### src/rtl/delay_pipe_arb_pkg.sv
// Shared types and the round-robin pick helper for delay_pipe_arb.
// Optional build macro: DELAY_PIPE_ARB_STATS_EN (per-requester grant statistics).
package delay_pipe_arb_pkg;

    localparam int MAX_REQ = 16;
    localparam int ID_W    = 4;

    typedef enum logic [1:0] {
        ST_IDLE  = 2'd0,
        ST_RUN   = 2'd1,
        ST_DRAIN = 2'd2
    } state_e;

    typedef struct packed {
        logic            valid;
        logic [ID_W-1:0] id;
    } tag_t;

    typedef struct packed {
        logic            found;
        logic [ID_W-1:0] index;
    } pick_t;

    // First set bit of valid_vec at or after ptr, wrapping modulo n.
    // Scanning downwards lets the nearest candidate overwrite farther ones.
    function automatic pick_t rr_pick(input logic [MAX_REQ-1:0] valid_vec,
                                      input logic [ID_W-1:0]    ptr,
                                      input int                 n);
        pick_t      res;
        logic [4:0] idx;
        res = '0;
        for (int k = MAX_REQ - 1; k >= 0; k--) begin
            if (k < n) begin
                idx = {1'b0, ptr} + 5'(k);
                if (idx >= 5'(n)) begin
                    idx = idx - 5'(n);
                end
                if (valid_vec[idx[3:0]]) begin
                    res.found = 1'b1;
                    res.index = idx[3:0];
                end
            end
        end
        return res;
    endfunction

endpackage

### src/rtl/delay_pipe_arb_rr_arbiter.sv
// Round-robin arbiter: pointer register plus combinational pick over the eligible vector.
module rr_arbiter
    import delay_pipe_arb_pkg::*;
#(
    parameter int NUM_REQ = 4
) (
    input  logic               clk,
    input  logic               rst_n,
    input  logic [NUM_REQ-1:0] elig,
    output logic [NUM_REQ-1:0] grant,
    output logic               grant_any,
    output logic [ID_W-1:0]    grant_idx
);

    localparam int PTR_W = $clog2(NUM_REQ);

    logic [PTR_W-1:0] rr_ptr_q, rr_ptr_d;
    pick_t            pick;

    assign pick      = rr_pick(MAX_REQ'(elig), ID_W'(rr_ptr_q), NUM_REQ);
    assign grant_any = pick.found;
    assign grant_idx = pick.index;

    for (genvar gi = 0; gi < NUM_REQ; gi++) begin : g_grant
        assign grant[gi] = pick.found && (pick.index == ID_W'(gi));
    end

    always_comb begin
        rr_ptr_d = rr_ptr_q;
        if (pick.found) begin
            rr_ptr_d = (pick.index == ID_W'(NUM_REQ - 1)) ? '0 : PTR_W'(pick.index + ID_W'(1));
        end
    end

    always_ff @(posedge clk or negedge rst_n) begin
        if (!rst_n) begin
            rr_ptr_q <= '0;
        end else begin
            rr_ptr_q <= rr_ptr_d;
        end
    end

endmodule

### src/rtl/delay_pipe_arb.sv
// Shares one fixed-latency pipeline between NUM_REQ requesters, steering beats back by tag.
// Optional build macro: DELAY_PIPE_ARB_STATS_EN adds the stat_grants counters/port.
module delay_pipe_arb
    import delay_pipe_arb_pkg::*;
#(
    parameter int NUM_REQ = 4,
    parameter int WIDTH   = 32,
    parameter int LATENCY = 5,
    parameter int MAX_OUT = 4
) (
    input  logic                     clk,
    input  logic                     rst_n,
    input  logic                     enable,
    input  logic [NUM_REQ-1:0]       req_valid,
    input  logic [NUM_REQ*WIDTH-1:0] req_data,
    output logic [NUM_REQ-1:0]       req_ready,
    output logic [WIDTH-1:0]         pipe_din,
    input  logic [WIDTH-1:0]         pipe_dout,
    output logic [NUM_REQ-1:0]       rsp_valid,
    output logic [WIDTH-1:0]         rsp_data,
    output logic                     drained
`ifdef DELAY_PIPE_ARB_STATS_EN
    ,
    output logic [NUM_REQ*32-1:0]    stat_grants
`endif
);

    localparam int CNT_W = $clog2(MAX_OUT + 1);

    state_e           state_q, state_d;
    tag_t             tag_q [LATENCY];
    logic [CNT_W-1:0] out_cnt_q [NUM_REQ];
    logic [NUM_REQ-1:0] elig, grant, ret;
    logic             grant_any, tags_any;
    logic [ID_W-1:0]  grant_idx;

    // A return in this cycle frees a slot, so the requester may be granted in the same cycle.
    for (genvar gi = 0; gi < NUM_REQ; gi++) begin : g_req
        assign ret[gi]  = tag_q[LATENCY-1].valid && (tag_q[LATENCY-1].id == ID_W'(gi));
        assign elig[gi] = req_valid[gi] && (state_q == ST_RUN)
                          && ((out_cnt_q[gi] < CNT_W'(MAX_OUT)) || ret[gi]);
    end

    rr_arbiter #(.NUM_REQ(NUM_REQ)) u_arb (
        .clk       (clk),
        .rst_n     (rst_n),
        .elig      (elig),
        .grant     (grant),
        .grant_any (grant_any),
        .grant_idx (grant_idx)
    );

    assign req_ready = grant;
    assign rsp_valid = ret;
    assign rsp_data  = pipe_dout;
    assign drained   = !grant_any && !tags_any;

    always_comb begin
        pipe_din = '0;
        for (int i = 0; i < NUM_REQ; i++) begin
            if (grant[i]) begin
                pipe_din = req_data[i*WIDTH +: WIDTH];
            end
        end
    end

    always_comb begin
        tags_any = 1'b0;
        for (int s = 0; s < LATENCY; s++) begin
            tags_any = tags_any | tag_q[s].valid;
        end
    end

    always_ff @(posedge clk or negedge rst_n) begin
        if (!rst_n) begin
            for (int s = 0; s < LATENCY; s++) begin
                tag_q[s] <= '0;
            end
        end else begin
            tag_q[0] <= '{valid: grant_any, id: grant_idx};
            for (int s = 1; s < LATENCY; s++) begin
                tag_q[s] <= tag_q[s-1];
            end
        end
    end

    always_ff @(posedge clk or negedge rst_n) begin
        if (!rst_n) begin
            for (int i = 0; i < NUM_REQ; i++) begin
                out_cnt_q[i] <= '0;
            end
        end else begin
            for (int i = 0; i < NUM_REQ; i++) begin
                if (grant[i] && !ret[i]) begin
                    out_cnt_q[i] <= out_cnt_q[i] + CNT_W'(1);
                end else if (!grant[i] && ret[i]) begin
                    out_cnt_q[i] <= out_cnt_q[i] - CNT_W'(1);
                end
            end
        end
    end

    // A drain always runs to completion before enable is reconsidered.
    always_comb begin
        state_d = state_q;
        case (state_q)
            ST_IDLE:  if (enable) state_d = ST_RUN;
            ST_RUN:   if (!enable) state_d = ST_DRAIN;
            ST_DRAIN: if (!tags_any) state_d = enable ? ST_RUN : ST_IDLE;
            default:  state_d = ST_IDLE;
        endcase
    end

    always_ff @(posedge clk or negedge rst_n) begin
        if (!rst_n) begin
            state_q <= ST_IDLE;
        end else begin
            state_q <= state_d;
        end
    end

`ifdef DELAY_PIPE_ARB_STATS_EN
    logic [31:0] stat_q [NUM_REQ];

    always_ff @(posedge clk or negedge rst_n) begin
        if (!rst_n) begin
            for (int i = 0; i < NUM_REQ; i++) begin
                stat_q[i] <= '0;
            end
        end else begin
            for (int i = 0; i < NUM_REQ; i++) begin
                if (grant[i] && (stat_q[i] != 32'hFFFF_FFFF)) begin
                    stat_q[i] <= stat_q[i] + 32'd1;
                end
            end
        end
    end

    for (genvar gi = 0; gi < NUM_REQ; gi++) begin : g_stat
        assign stat_grants[gi*32 +: 32] = stat_q[gi];
    end
`endif

endmodule

### config.mk
export PLATFORM = ihp-sg13g2
export DESIGN_NAME = delay_pipe_arb
export DESIGN_NICKNAME = d
export VERILOG_FILES = /design/src/rtl/delay_pipe_arb_pkg.sv /design/src/rtl/delay_pipe_arb_rr_arbiter.sv /design/src/rtl/delay_pipe_arb.sv
export SDC_FILE = /design/constraint.sdc
export NUM_CORES = 1
export LEC_CHECK = 0
export BUFFER_PORTS_ARGS = -buffer_cell sg13g2_buf_2
export CAP_MARGIN = 20
export CORE_MARGIN = 25
export CORE_UTILIZATION = 44
export CTS_CLUSTER_SIZE = 5
export DETAILED_ROUTE_END_ITERATION = 7
export PLACE_DENSITY = 0.86
export SLEW_MARGIN = 5
export SYNTH_ARGS = -nofsm -noshare
export SYNTH_HDL_FRONTEND = slang
export SYNTH_SLANG_ARGS = --single-unit
### constraint.sdc
create_clock -name clk -period 1.59 [get_ports clk]
set_input_delay 0.159 -clock clk [delete_from_list [all_inputs] [get_ports clk]]
set_output_delay 0.159 -clock clk [all_outputs]
set_load 0.005 [all_outputs]
; Word-level counts from Yosys, hierarchy flattened
; Index checks and enable logic that the tools add are counted.
[totals]
register_bits = 41
in_bits = 167
out_inout_bits = 73
word_cells = 140
[classes]
n_addsub = 16
n_lt_le_gt_ge = 12
n_eq_ne = 11
n_mux = 34
n_bitwise = 4
n_reduce_logical = 47
[ops]
columns = cell, count
row1 = $mux W32, 4
row2 = $logic_and A1 B1 Y1, 25
row3 = $mux W3, 8
row4 = $lt A4 B5 Y1 const B, 4
row5 = $mux W5, 4
row6 = $bmux W1 S4, 4
row7 = $eq A4 B2 Y1 const B, 4
row8 = $mux W4, 4
row9 = $ge A5 B3 Y1 const B, 3
row10 = $add A3 B1 Y3 const B, 4
row11 = $lt A3 B3 Y1 const B, 4
row12 = $sub A3 B1 Y3 const B, 4
row13 = $sub A4 B3 Y4 const B, 3
row14 = $logic_not A1 Y1, 10
row15 = $eq A4 B1 Y1 const B, 2
row16 = $logic_not A4 Y1, 2
row17 = $mux W2, 4
row18 = $reduce_bool A2 Y1, 4
row19 = $add A2 B2 Y3 const B, 2
row20 = $ne A2 B2 Y1 const B, 3
row21 = $pmux W2 S3, 1
row22 = $mux W1, 5
row23 = $logic_or A1 B1 Y1, 4
row24 = $or A1 B1 Y1, 4
row25 = 8 further kinds, 8

; Longest topological paths before layout
; Gate-level depths: netlist (run 1).
[logic_depth]
ltp_word = 16
depth_mapped = 11
mapped_depth_nobuf = 8

; Modules after synthesis
; From an unflattened synthesis (run 1), not the netlist that was laid out.
[unflattened]
cells_unflattened = 339
hier_area_um2 = 5220.0
[by_module_without_submodules]
columns = module, instances, cells_per_inst, area_each_um2
row1 = delay_pipe_arb, 1, 291, 4637.6
row2 = rr_arbiter, 1, 48, 582.4

; Least setup slack after synthesis (run 1)
; No wires, ideal clock.
[synth_path]
path_type = reg-to-output
from = register tag_q[4] (netlist name)
to = output pipe_din[10]
arrival_ps = 1341
setup_slack_ps = 90
path_stages_with_launch = 11
path_buffers = 3
path_cell_list = dfrbpq_1 nand3_1 a21oi_1 nand3b_1 a221oi_1 buf_1 nor3_2 buf_2 buf_4 nand3_1 nand3b_1
[synth_between]
elab_chain_len = 15
word_cells_on_any_way = 36
[synth_rtl]
columns = item, line_no
row1 = "start, declared", delay_pipe_arb.sv:31  ; tag_t tag_q [LATENCY];
row2 = "start signal, assigned by index", delay_pipe_arb.sv:82  ; tag_q[s] <= tag_q[s-1];
row3 = $logic_and A1 B1 Y1, delay_pipe_arb.sv:39  ; assign ret[gi] = tag_q[LATENCY-1].valid && (tag_q[LATENCY-1].id == ID_W'(gi));
row4 = $logic_or A1 B1 Y1, delay_pipe_arb.sv:41  ; && ((out_cnt_q[gi] < CNT_W'(MAX_OUT)) || ret[gi]);
row5 = $logic_and A1 B1 Y1, delay_pipe_arb.sv:41
row6 = $bmux W1 S4, delay_pipe_arb_pkg.sv:38  ; if (valid_vec[idx[3:0]]) begin
row7 = $mux W1 (implied by the code), delay_pipe_arb_pkg.sv:38
row8 = $mux W5 (3 in a row), delay_pipe_arb_pkg.sv:38
row9 = $mux W5 *, delay_pipe_arb_pkg.sv:38
row10 = $logic_not A4 Y1, delay_pipe_arb_rr_arbiter.sv:25  ; assign grant[gi] = pick.found && (pick.index == ID_W'(gi));
row11 = $logic_and A1 B1 Y1, delay_pipe_arb_rr_arbiter.sv:25
row12 = $mux W32 (3 in a row), delay_pipe_arb.sv:61  ; if (grant[i]) begin
row13 = $mux W32 *, delay_pipe_arb.sv:61
row14 = "end, declared", delay_pipe_arb.sv:17  ; output logic [WIDTH-1:0] pipe_din,
; Every way passes the cells marked *; elsewhere a longest branch is shown, timed or not. The select of a mux whose other input is x is not followed.

; Worst setup path after layout (run 1)
[layout_path]
from = register tag_q[1] (netlist name)
to = output pipe_din[14]
[layout_between]
elab_chain_len = 16
word_cells_on_any_way = 40
[layout_rtl]
columns = item, line_no
row1 = "$eq A4 B1 Y1, or another cell as far along", delay_pipe_arb.sv:39
row2 = $logic_and A1 B1 Y1, delay_pipe_arb.sv:39
row3 = $logic_or A1 B1 Y1, delay_pipe_arb.sv:41
row4 = $logic_and A1 B1 Y1, delay_pipe_arb.sv:41
row5 = $bmux W1 S4, delay_pipe_arb_pkg.sv:38
row6 = $mux W1 (implied by the code), delay_pipe_arb_pkg.sv:38
row7 = $mux W5 (3 in a row), delay_pipe_arb_pkg.sv:38
row8 = $mux W5 *, delay_pipe_arb_pkg.sv:38
row9 = $logic_not A4 Y1, delay_pipe_arb_rr_arbiter.sv:25
row10 = $logic_and A1 B1 Y1, delay_pipe_arb_rr_arbiter.sv:25
row11 = $mux W32 (3 in a row), delay_pipe_arb.sv:61
row12 = $mux W32 *, delay_pipe_arb.sv:61
; Marks and branches as above.

==> results of run 1 <==
[layer usage]
layer / share of wire / GRT usage / vias to the layer above
Metal3: 0.42 / 0.154 / 270
Metal2: 0.52 / 0.274 / 1946
Metal4: 0.065 / 0.00297 / 0
Metal5: 0 / 0 / -
Metal1: - / - / 1961
[cells by family (layout without fill, tap and decap cells)]
group,after synthesis,count (layout)
muxes,3,3
and+or+nand+nor,197,197
DFF,31,31
AOI/OAI and AO/OA,103,103
xor gates and xnor gates,8,8
buffers and inverters,82,325
[worst register-to-register path: cells and delay by family, from the launching register on]
family                    cells  stage delay [ns]
muxes                         1             0.16
and+or+nand+nor               1             0.19
DFF                           1             0.21
AOI/OAI and AO/OA             4             0.57
xor gates and xnor gates      1             0.09
buffers and inverters         4             0.48
[cell usage in the layout, fill, tap and decap left out, types with 4 or more instances in the layout]
master    Yosys  routed
a21o_1        6       6
a21oi_1      43      37
a21oi_2       2       8
and2_1        8       8
buf_1        53      55
buf_16        0       4
buf_2        10     194
buf_4         1      18
buf_8         1      36
dfrbpq_1     31      28
inv_1        17      15
nand2_1      47      25
nand2_2       0      22
nand2b_1      8       8
nand3_1      67      67
nand3b_1     37      37
nand4_1       8       8
nor3_1        6       4
o21ai_1      46      46
or2_1         6       6
xnor2_1       6       6
[cell type report]
class,instances,share of cell area
timing repair buffer,298,0.403
clock buffer,9,0.0159
clock inverter,1,0.000661
sequential,31,0.185
inverter,17,0.0119
multi-input combinational,311,0.383
[synth_stat cells]
cell type / number / share of area
or4_1: 2 / 0.0056
buf_8: 1 / 0.0046
nand4_1: 8 / 0.017
nand3b_1: 37 / 0.091
a21o_2: 1 / 0.0028
inv_1: 17 / 0.018
buf_4: 1 / 0.0028
nand2b_1: 8 / 0.014
xnor2_1: 6 / 0.017
a22oi_1: 2 / 0.0042
xor2_1: 2 / 0.0056
buf_1: 53 / 0.075
a221oi_1: 3 / 0.0085
or2_1: 6 / 0.011
nor2_1: 4 / 0.0056
a21o_1: 6 / 0.015
and2_1: 8 / 0.014
nor3_2: 1 / 0.0032
nor3_1: 6 / 0.011
a21oi_2: 2 / 0.0056
o21ai_1: 46 / 0.081
nand3_1: 67 / 0.12
nor2b_1: 2 / 0.0035
mux2_1: 3 / 0.011
a21oi_1: 43 / 0.076
dfrbpq_1: 31 / 0.29
buf_2: 10 / 0.018
nor4_1: 1 / 0.0021
nand2_1: 47 / 0.066
[sequential cells by signal (all words and copies together) (netlist names)]
signal / cells
out_cnt_q: 12
state_q: 2
tag_q: 15
u_arb.rr_ptr_q: 2
[report_power, final]
part	internal (mW)	switching (mW)
Sequential	1.28	0.109
Combinational	0.837	0.678
Clock	0.208	0.182
[through the flow]
| stage | std cells | total power, mW |
|---|---|---|
| final | 667 | 3.30 |
| after global routing | 667 | 3.48 |
| after CTS | 663 | 3.15 |
| after detailed placement | 607 | 2.57 |
| after global placement | 607 | 2.53 |
| after floorplan | 424 | 1.96 |
[final timing paths]
kind	startpoint	endpoint	slack, ns	depth (start not counted)
max in group asynchronous	rst_n	out_cnt_q[5]	1.11	2
setup reg to reg	tag_q[1]	out_cnt_q[7]	-0.23	11
hold reg to reg	tag_q[6]	tag_q[1]	0.19	0
setup / recovery	tag_q[1]	pipe_din[14]	-0.35	12
hold / removal	enable	state_q[1]	0.10	2
min in group asynchronous	rst_n	tag_q[0]	0.18	1
[what timing repair did]
action,in CTS,in global routing
setup buffers,52,18
resized for setup,68,43
pin swaps,47,60
cloned,0,0
endpoints found under the setup margin,44,50
==> results_dict.tcl, run 1 <==
set metrics [dict create \
    slew_headroom 0.912 \
    grt_remaining_overflow 0 \
    drive_gt1_frac 0.439 \
    clkSinkCount 31 \
    leakagePower_nw 282 \
    area_growth_syn_to_layout_pct 59.9 \
    yosys_warnings 1 \
    outcome "finished, violations left" \
    whs_ns 0.101 \
    path_clk_slew_ns 0.04 \
    cp.arrival_ns 1.78 \
    dr_wl_metal3_um 8550 \
    cts_tree "done" \
    antenna_found_initial 0 \
    ctsHoldBuffers 0 \
    syn_nets 591 \
    vias 4177 \
    synth.distinct_cells 29 \
    ys_seq_area_frac 0.295 \
    pre_cts_ws_ns -0.129 \
    wl_um 20500 \
    wl_per_cell_um 30.7 \
    setup_slack_ns -0.349 \
    drv_fanout 0 \
    irDropWorstVdd_v 0.00565 \
    synth_compound_area_frac 0.193 \
    row_count 28 \
    power.density_nw_per_um2 401 \
    min_period_over_period 1.22 \
    fin_nets 835 \
    path_cells "nand3b_1 -> buf_1 -> a21o_1 -> a21o_1 -> a21o_2 -> buf_1 -> buf_8 -> buf_1 -> nand3_1 -> a21oi_1 -> nand3b_1 -> buf_2" \
    clockBufferDepth 2 \
    first_global_vias 3948 \
    min_path_type "input pin to register" \
    final_area_um2 8240 \
    core_area_um2 11400 \
    worst_pin_slew_ns 0.220 \
    drv_slew 0 \
    io-pin-count 240 \
    worstSetupPathType "register to output port" \
    cp-end-kind "output port" \
    ctsRootBufferMaster "buf_4" \
    wl_metal2_um 10600 \
    hpwl_um 15400 \
    initial_core_util 0.453 \
    ant_nets 0 \
    synth_mux_area_frac 0.0106 \
    grt.total_usage 0.104 \
    synth_area_um2 5150 \
    fillers 516 \
    min_period_ns 1.94 \
    drc_errors 0 \
    fmax_mhz 516 \
    final.setup.tns_ns -11.65 \
    setup_viol 47 \
    hold_viol 0 \
    crit_path_top_delay_cell "dfrbpq_2" \
    die_w_um 158 \
    cp_num_buf_inv 5 \
    syn_inst 424 \
    cp_slowest_stage_delay_ns 0.21 \
    dieHeight_um 158 \
    fin_skew_ns 0.00953 \
    avgSynthCellArea_um2 12.1 \
    yosys.area_share.simple 0.362 \
    drv_cap 0 \
    portBuffers 175 \
    multi_input_area_um2 3160 \
    antenna_cells 0 \
    placed_area_um2 7010 \
    cp.required_ns 1.43 \
    synth_xor_area_frac 0.0225 \
    dieArea_um2 25000 \
    finalWeightedCongestion 0.603 \
    ys_seq_elements 31 \
    cp_max_fo 8 \
    start_kind "register" \
    synth_comb_area_leader "simple AND/OR/NAND/NOR gates" \
    violations "setup timing" \
    insertion_delay_ns 0.22 \
    path_common_cell "buf_1" \
    drt_pass1_iterations 5 \
    nWellTaps 0 \
    vias_per_cell 6.26 \
    post-route-util 0.724 \
    regArea_um2 1520 \
    drt_iter0_markers 329 \
    cts_buffers 9 \
    crit_family "compound AO/OA/AOI/OAI gates" \
    metal4_length_um 1340 \
    rsz0062_at_grt "true" \
    cts_max_level 3 \
    grt_max_degree 9 \
    grt_pass1_wl_um 28500 \
]
Power figures use the tool's default switching activity.
==> run 2, diff against run 1 <==
--- a/config.mk
+++ b/config.mk
@@ -5,13 +5,14 @@
 export SDC_FILE = /design/constraint.sdc
 export NUM_CORES = 1
 export LEC_CHECK = 0
+export ABC_AREA = 1
 export BUFFER_PORTS_ARGS = -buffer_cell sg13g2_buf_2
 export CAP_MARGIN = 20
 export CORE_MARGIN = 25
-export CORE_UTILIZATION = 44
+export CORE_UTILIZATION = 41
 export CTS_CLUSTER_SIZE = 5
 export DETAILED_ROUTE_END_ITERATION = 7
-export PLACE_DENSITY = 0.86
+export PLACE_DENSITY = 0.85
 export SLEW_MARGIN = 5
 export SYNTH_ARGS = -nofsm -noshare
 export SYNTH_HDL_FRONTEND = slang
==> results_dict.tcl, run 2 <==
set metrics [dict create \
    outcome "finished, violations left" \
    violations "setup timing" \
    ys_seq_area_frac 0.351 \
    wl_um 17700 \
    wl_metal2_um 8910 \
    fin_nets 767 \
    cp_max_fo 7 \
    crit_family "simple AND/OR/NAND/NOR gates" \
    cp-end-kind "output port" \
    irDropWorstVdd_v 0.0165 \
    path_clk_slew_ns 0.04 \
    min_period_over_period 1.29 \
    dieArea_um2 23300 \
    clkSinkCount 31 \
    power.density_nw_per_um2 937 \
    ctsRootBufferMaster "buf_4" \
    antenna_found_initial 0 \
    synth_xor_area_frac 0.0201 \
    avgSynthCellArea_um2 12.1 \
    insertion_delay_ns 0.22 \
    worstSetupPathType "register to output port" \
    synth_area_um2 4330 \
    synth_compound_area_frac 0.154 \
    hold_viol 0 \
    syn_nets 525 \
    rsz0062_at_grt "true" \
    worstSetupPathDepth 15 \
    synth_commonest_cells "92 x nand2_1, 54 x a22oi_1, 48 x nand3_1" \
    sw_frac_of_total 0.388 \
    ant_nets 0 \
    grt.total_usage 0.0939 \
    final_common_cell "buf_2" \
    cp.arrival_ns 1.89 \
    syn_inst 358 \
    hold_depth 2 \
    metal4_length_um 887 \
    instances_no_fill 599 \
    leakagePower_nw 254 \
    ctsHoldBuffers 0 \
    drt_pass1_iterations 4 \
    yosys.area_share.simple 0.347 \
    drt_iter0_markers 319 \
    power_frac_comb 0.687 \
    core_area_um2 10000 \
    grt_max_degree 9 \
    fillers 499 \
    start_kind "register" \
    synth.top_cells.by_area "dfrbpq_1 35%, nand2_1 15%, a22oi_1 14%" \
    slew_headroom 0.911 \
    first_global_vias 3258 \
    yosysTopAreaCellShare 0.351 \
    path_cells "nand2b_2 -> nor2b_2 -> nand3_1 -> nand3_1 -> nand2_2 -> nand2_2 -> nand3_1 -> nand3_1 -> inv_1 -> buf_8 -> buf_1 -> buf_8 -> a22oi_1 -> nand2_1 -> buf_2" \
    wl_per_cell_um 29.5 \
    largest_reg_flops 15 \
    top_regs "tag_q: 15 flops, out_cnt_q: 12 flops" \
    fmax_mhz 488 \
    grt_remaining_overflow 0 \
    crit_path_top_delay_cell "dfrbpq_1" \
    cp_num_buf_inv 5 \
    yosys_warnings 1 \
    pre_cts_ws_ns -0.130 \
    synth.distinct_cells 23 \
    min_path_type "input pin to register" \
    cts_tree "done" \
    hpwl_um 14200 \
    die_w_um 153 \
    initial_core_util 0.431 \
    setup_viol 49 \
    ys.flop_type "dfrbpq_1" \
    ff2ff_path_depth 17 \
    setup_slack_ns -0.457 \
    pwr-share-seq 0.254 \
    p_int_mw 4.01 \
    ys_seq_elements 31 \
    drive_gt1_frac 0.456 \
    switchingPower_mw 2.55 \
    rrSetupSlack_ns -0.29 \
    yosysTopAreaCell "dfrbpq_1" \
    dp_cells 550 \
    drv_cap 0 \
    cts_buffers 9 \
    cp_slowest_stage_delay_ns 0.18 \
    io-pin-count 240 \
    worst_pin_slew_ns 0.223 \
    top_register "tag_q" \
    vias 3542 \
    clockBufferDepth 2 \
    dieHeight_um 153 \
    nWellTaps 0 \
    row_count 26 \
    portBuffers 175 \
    area_growth_syn_to_layout_pct 61.9 \
    antenna_cells 0 \
    whs_ns 0.101 \
    finalWeightedCongestion 0.664 \
    grt_pass1_wl_um 24100 \
    drv_fanout 0 \
    dr_wl_metal3_um 7820 \
    fin_skew_ns 0.00535 \
    final_cell_mix "190 x buf_2, 79 x nand2_1, 62 x buf_1" \
    cts_max_level 3 \
    drc_errors 0 \
    min_period_ns 2.05 \
    vias_per_cell 5.91 \
    synth_comb_area_leader "simple AND/OR/NAND/NOR gates" \
    synth_mux_area_frac 0 \
    cp.required_ns 1.43 \
    yosysMostFrequentCell "nand2_1" \
    path_common_cell "nand3_1" \
    p_clk_frac 0.059 \
    drv_slew 0 \
]
## run 2: logic make-up after synthesis
kind of cell | after synthesis
xor+xnor | 6
simple gates | 181
buf+inv | 77
compound gates | 63
flops | 31
## run 2: cell type report
type	instances	area (um2)	area share
clock buffers	9	131	0.0186
inverters	31	201	0.0287
repair buffers	277	2800	0.399
clock inverters	1	5.44	0.000777
multi-input cells	250	2350	0.335
flip-flops and latches	31	1520	0.217
## run 2: final timing paths
kind	start	to
min in group asynchronous	rst_n	tag_q[4]
max reg2reg	state_q[1]	out_cnt_q[11]
min reg2reg	tag_q[5]	tag_q[0]
min	enable	state_q[1]
max	state_q[1]	pipe_din[2]
max in group asynchronous	rst_n	tag_q[6]
## run 2: power by group through the flow
stage,Sequential (mW),Clock [mW],Combinational (mW)
6_report,1.67,0.387,4.51
2_1_floorplan,1.63,0,1.84
3_5_place_dp,1.67,0,3.55
5_1_grt,1.69,0.426,4.87
3_3_place_gp,1.66,0,3.42
4_1_cts,1.67,0.392,4.04
## run 2: timing repair
item	in CTS	in global routing
endpoints found under the setup margin	48	49
setup buffers	56	18
gates resized for setup	46	38
pin swaps	23	43
## run 2: metrics by stage
step | TNS (ns) | util | power, mW | area [um2]
after floorplan | 0 | - | 3.47 | 4330
after global placement | -0.0245 | 0.608 | 5.08 | 6110
after detailed placement | -3.18 | 0.608 | 5.23 | 6110
after CTS | -10.16 | 0.667 | 6.10 | 6700
after global routing | -20.26 | 0.697 | 6.99 | 7010
final | -14.50 | 0.697 | 6.56 | 7010
## run 2: metal layers
metal   vias to the layer above  track usage  share of wire
Metal3                      189        0.150           0.44
Metal1                     1693            -              -
Metal2                     1658        0.232           0.50
Metal5                        -            0         0.0024
Metal4                        2      0.00290          0.050
==> run 3, diff against run 2 <==
--- a/config.mk
+++ b/config.mk
@@ -13,6 +13,7 @@
 export CTS_CLUSTER_SIZE = 5
 export DETAILED_ROUTE_END_ITERATION = 7
 export PLACE_DENSITY = 0.85
+export REMOVE_ABC_BUFFERS = 1
 export SLEW_MARGIN = 5
 export SYNTH_ARGS = -nofsm -noshare
 export SYNTH_HDL_FRONTEND = slang
==> results_dict.tcl, run 3 (synthesis results as in run 2) <==
set metrics [dict create \
    top_regs "tag_q: 15 flops, out_cnt_q: 12 flops" \
    wl_per_cell_um 32.7 \
    crit_path_top_delay_cell "dfrbpq_1" \
    largest_reg_flops 15 \
    cts_max_level 3 \
    rsz0062_at_grt "true" \
    total_power_mw 7.32 \
    setup_viol 50 \
    min_period_over_period 1.32 \
    cp_slowest_stage_delay_ns 0.19 \
    rr_startpoint "state_q[1]" \
    cp.required_ns 1.43 \
    dieHeight_um 153 \
    rrSetupSlack_ns -0.47 \
    r2r_end "out_cnt_q[10]" \
    antenna_cells 0 \
    drive_gt1_frac 0.475 \
    ctsHoldBuffers 0 \
    wl_um 20500 \
    initial_core_util 0.431 \
    irDropWorstVdd_v 0.0155 \
    insertion_delay_ns 0.22 \
    pwr-share-seq 0.231 \
    drv_slew 0 \
    path_cells "nand2b_2 -> nor2b_2 -> nand3_1 -> nand2_1 -> nor2_2 -> buf_1 -> nand2_1 -> inv_1 -> nor2_2 -> nor2b_2 -> buf_8 -> buf_16 -> a22oi_1 -> nand2_1 -> buf_2" \
    p_clk_frac 0.055 \
    finalWeightedCongestion 0.583 \
    drv_fanout 0 \
    cp-end-kind "output port" \
    ant_nets 0 \
    hpwl_um 15000 \
    power.density_nw_per_um2 980 \
    p_int_mw 4.54 \
    hp-start "enable" \
    clkSinkCount 31 \
    sw_frac_of_total 0.380 \
    die_w_um 153 \
    clockBufferDepth 2 \
    grt_max_degree 9 \
    fin_nets 795 \
    ff2ff_path_depth 19 \
    nWellTaps 0 \
    antenna_found_initial 0 \
    path_common_cell "nand2_1" \
    row_count 26 \
    min_period_ns 2.10 \
    crit_family "simple AND/OR/NAND/NOR gates" \
    final_common_cell "buf_2" \
    grt_remaining_overflow 0 \
    vias_per_cell 6.15 \
    grt.total_usage 0.104 \
    start_kind "register" \
    setup_slack_ns -0.513 \
    worstSetupPathType "register to output port" \
    drt_pass1_iterations 5 \
    cp_max_fo 8 \
    hold_depth 2 \
    violations "setup timing" \
    core_area_um2 10000 \
    fmax_mhz 476 \
    dieArea_um2 23300 \
    path_clk_slew_ns 0.04 \
    leakagePower_nw 245 \
    top_register "tag_q" \
    area_growth_syn_to_layout_pct 72.7 \
    power_frac_comb 0.714 \
    io-pin-count 240 \
    whs_endpoint "state_q[1]" \
    vias 3855 \
    fin_skew_ns 0.00923 \
    cp_num_buf_inv 5 \
    drv_cap 0 \
    grt_pass1_wl_um 26600 \
    hold_viol 0 \
    switchingPower_mw 2.78 \
    cts_buffers 9 \
    cp.arrival_ns 1.94 \
    worstSetupPathDepth 15 \
    drc_errors 0 \
    post-route-util 0.744 \
    drt_iter0_markers 315 \
    slew_headroom 0.898 \
    worst_pin_slew_ns 0.256 \
    outcome "finished, violations left" \
    portBuffers 175 \
    cts_tree "done" \
    first_global_vias 3479 \
    final_cell_mix "186 x buf_2, 83 x buf_1, 67 x nand2_1" \
    ctsRootBufferMaster "buf_4" \
    min_path_type "input pin to register" \
]
run 3: cell types whose count changed in the layout (fill, tap and decap cells not counted), sizes merged:
cell	before	now
buf	286	314
run 3: worst register-to-register path, stage by stage, from the launching register on:
cell      delay (ns)
dfrbpq_1        0.19
nand2b_2        0.16
nor2b_2         0.12
nand3_1         0.18
nand2_1         0.12
nor2_2          0.07
buf_1           0.07
nand2_1         0.06
inv_1           0.07
nor2_2          0.09
nor2b_2         0.16
buf_8           0.13
buf_8           0.08
buf_8           0.06
nand2_2         0.06
buf_1           0.08
nand2_1         0.05
nand3_1         0.09
nand3_1         0.06
nand2_1         0.06
run 3: layout make-up:
cell class | count | area, um2
Multi-Input combinational cell | 250 | 2400
Fill cell | 421 | 2570
Inverter | 31 | 196
Clock inverter | 1 | 5.44
Clock buffer | 9 | 131
Sequential cell | 31 | 1530
Timing Repair Buffer | 305 | 3210
run 3: worst max path at each step:
stage	startpoint	to	slack, ns
detailed placement	state_q[1]	out_cnt_q[11]	-0.1
global route	state_q[1]	pipe_din[6]	-0.70
floorplan	tag_q[4]	out_cnt_q[11]	-0.24
finish	state_q[1]	pipe_din[20]	-0.51
global placement	state_q[1]	out_cnt_q[11]	-0.03
CTS	tag_q[0]	pipe_din[3]	-0.29
run 3: per-layer routing:
layer   vias up  wire (um)  global-route usage
Metal3      276       7170               0.137
Metal5        -        151                   0
Metal4       14       1490             0.00406
Metal2     1819      11700               0.295
Metal1     1746          -                   -
run 3: timing repair:
item,4_1_cts,5_1_grt
setup endpoints to repair,48,50
setup buffers,60,46
resized for setup,53,55
pin swaps,41,48
run 3: power groups by stage:
stage	sequential, mW	combinational (mW)	clock (mW)
after floorplan	1.64	1.66	0
after global placement	1.66	3.59	0
after detailed placement	1.67	3.69	0
after CTS	1.67	4.50	0.392
after global routing	1.72	5.63	0.444
final	1.69	5.23	0.401
run 3: through the flow:
stage / area (um2) / setup TNS (ns) / hold WS (ns) / worst slack, ns / cells
5_1_grt: 7470 / -30.12 / 0.0838 / -0.700 / 627
2_1_floorplan: 3960 / -3.77 / 0.184 / -0.241 / 312
3_3_place_gp: 6270 / -0.246 / 0.184 / -0.0308 / 560
4_1_cts: 7020 / -10.16 / 0.0813 / -0.286 / 608
6_report: 7470 / -21.14 / 0.103 / -0.513 / 627
3_5_place_dp: 6270 / -2.42 / 0.184 / -0.0996 / 560
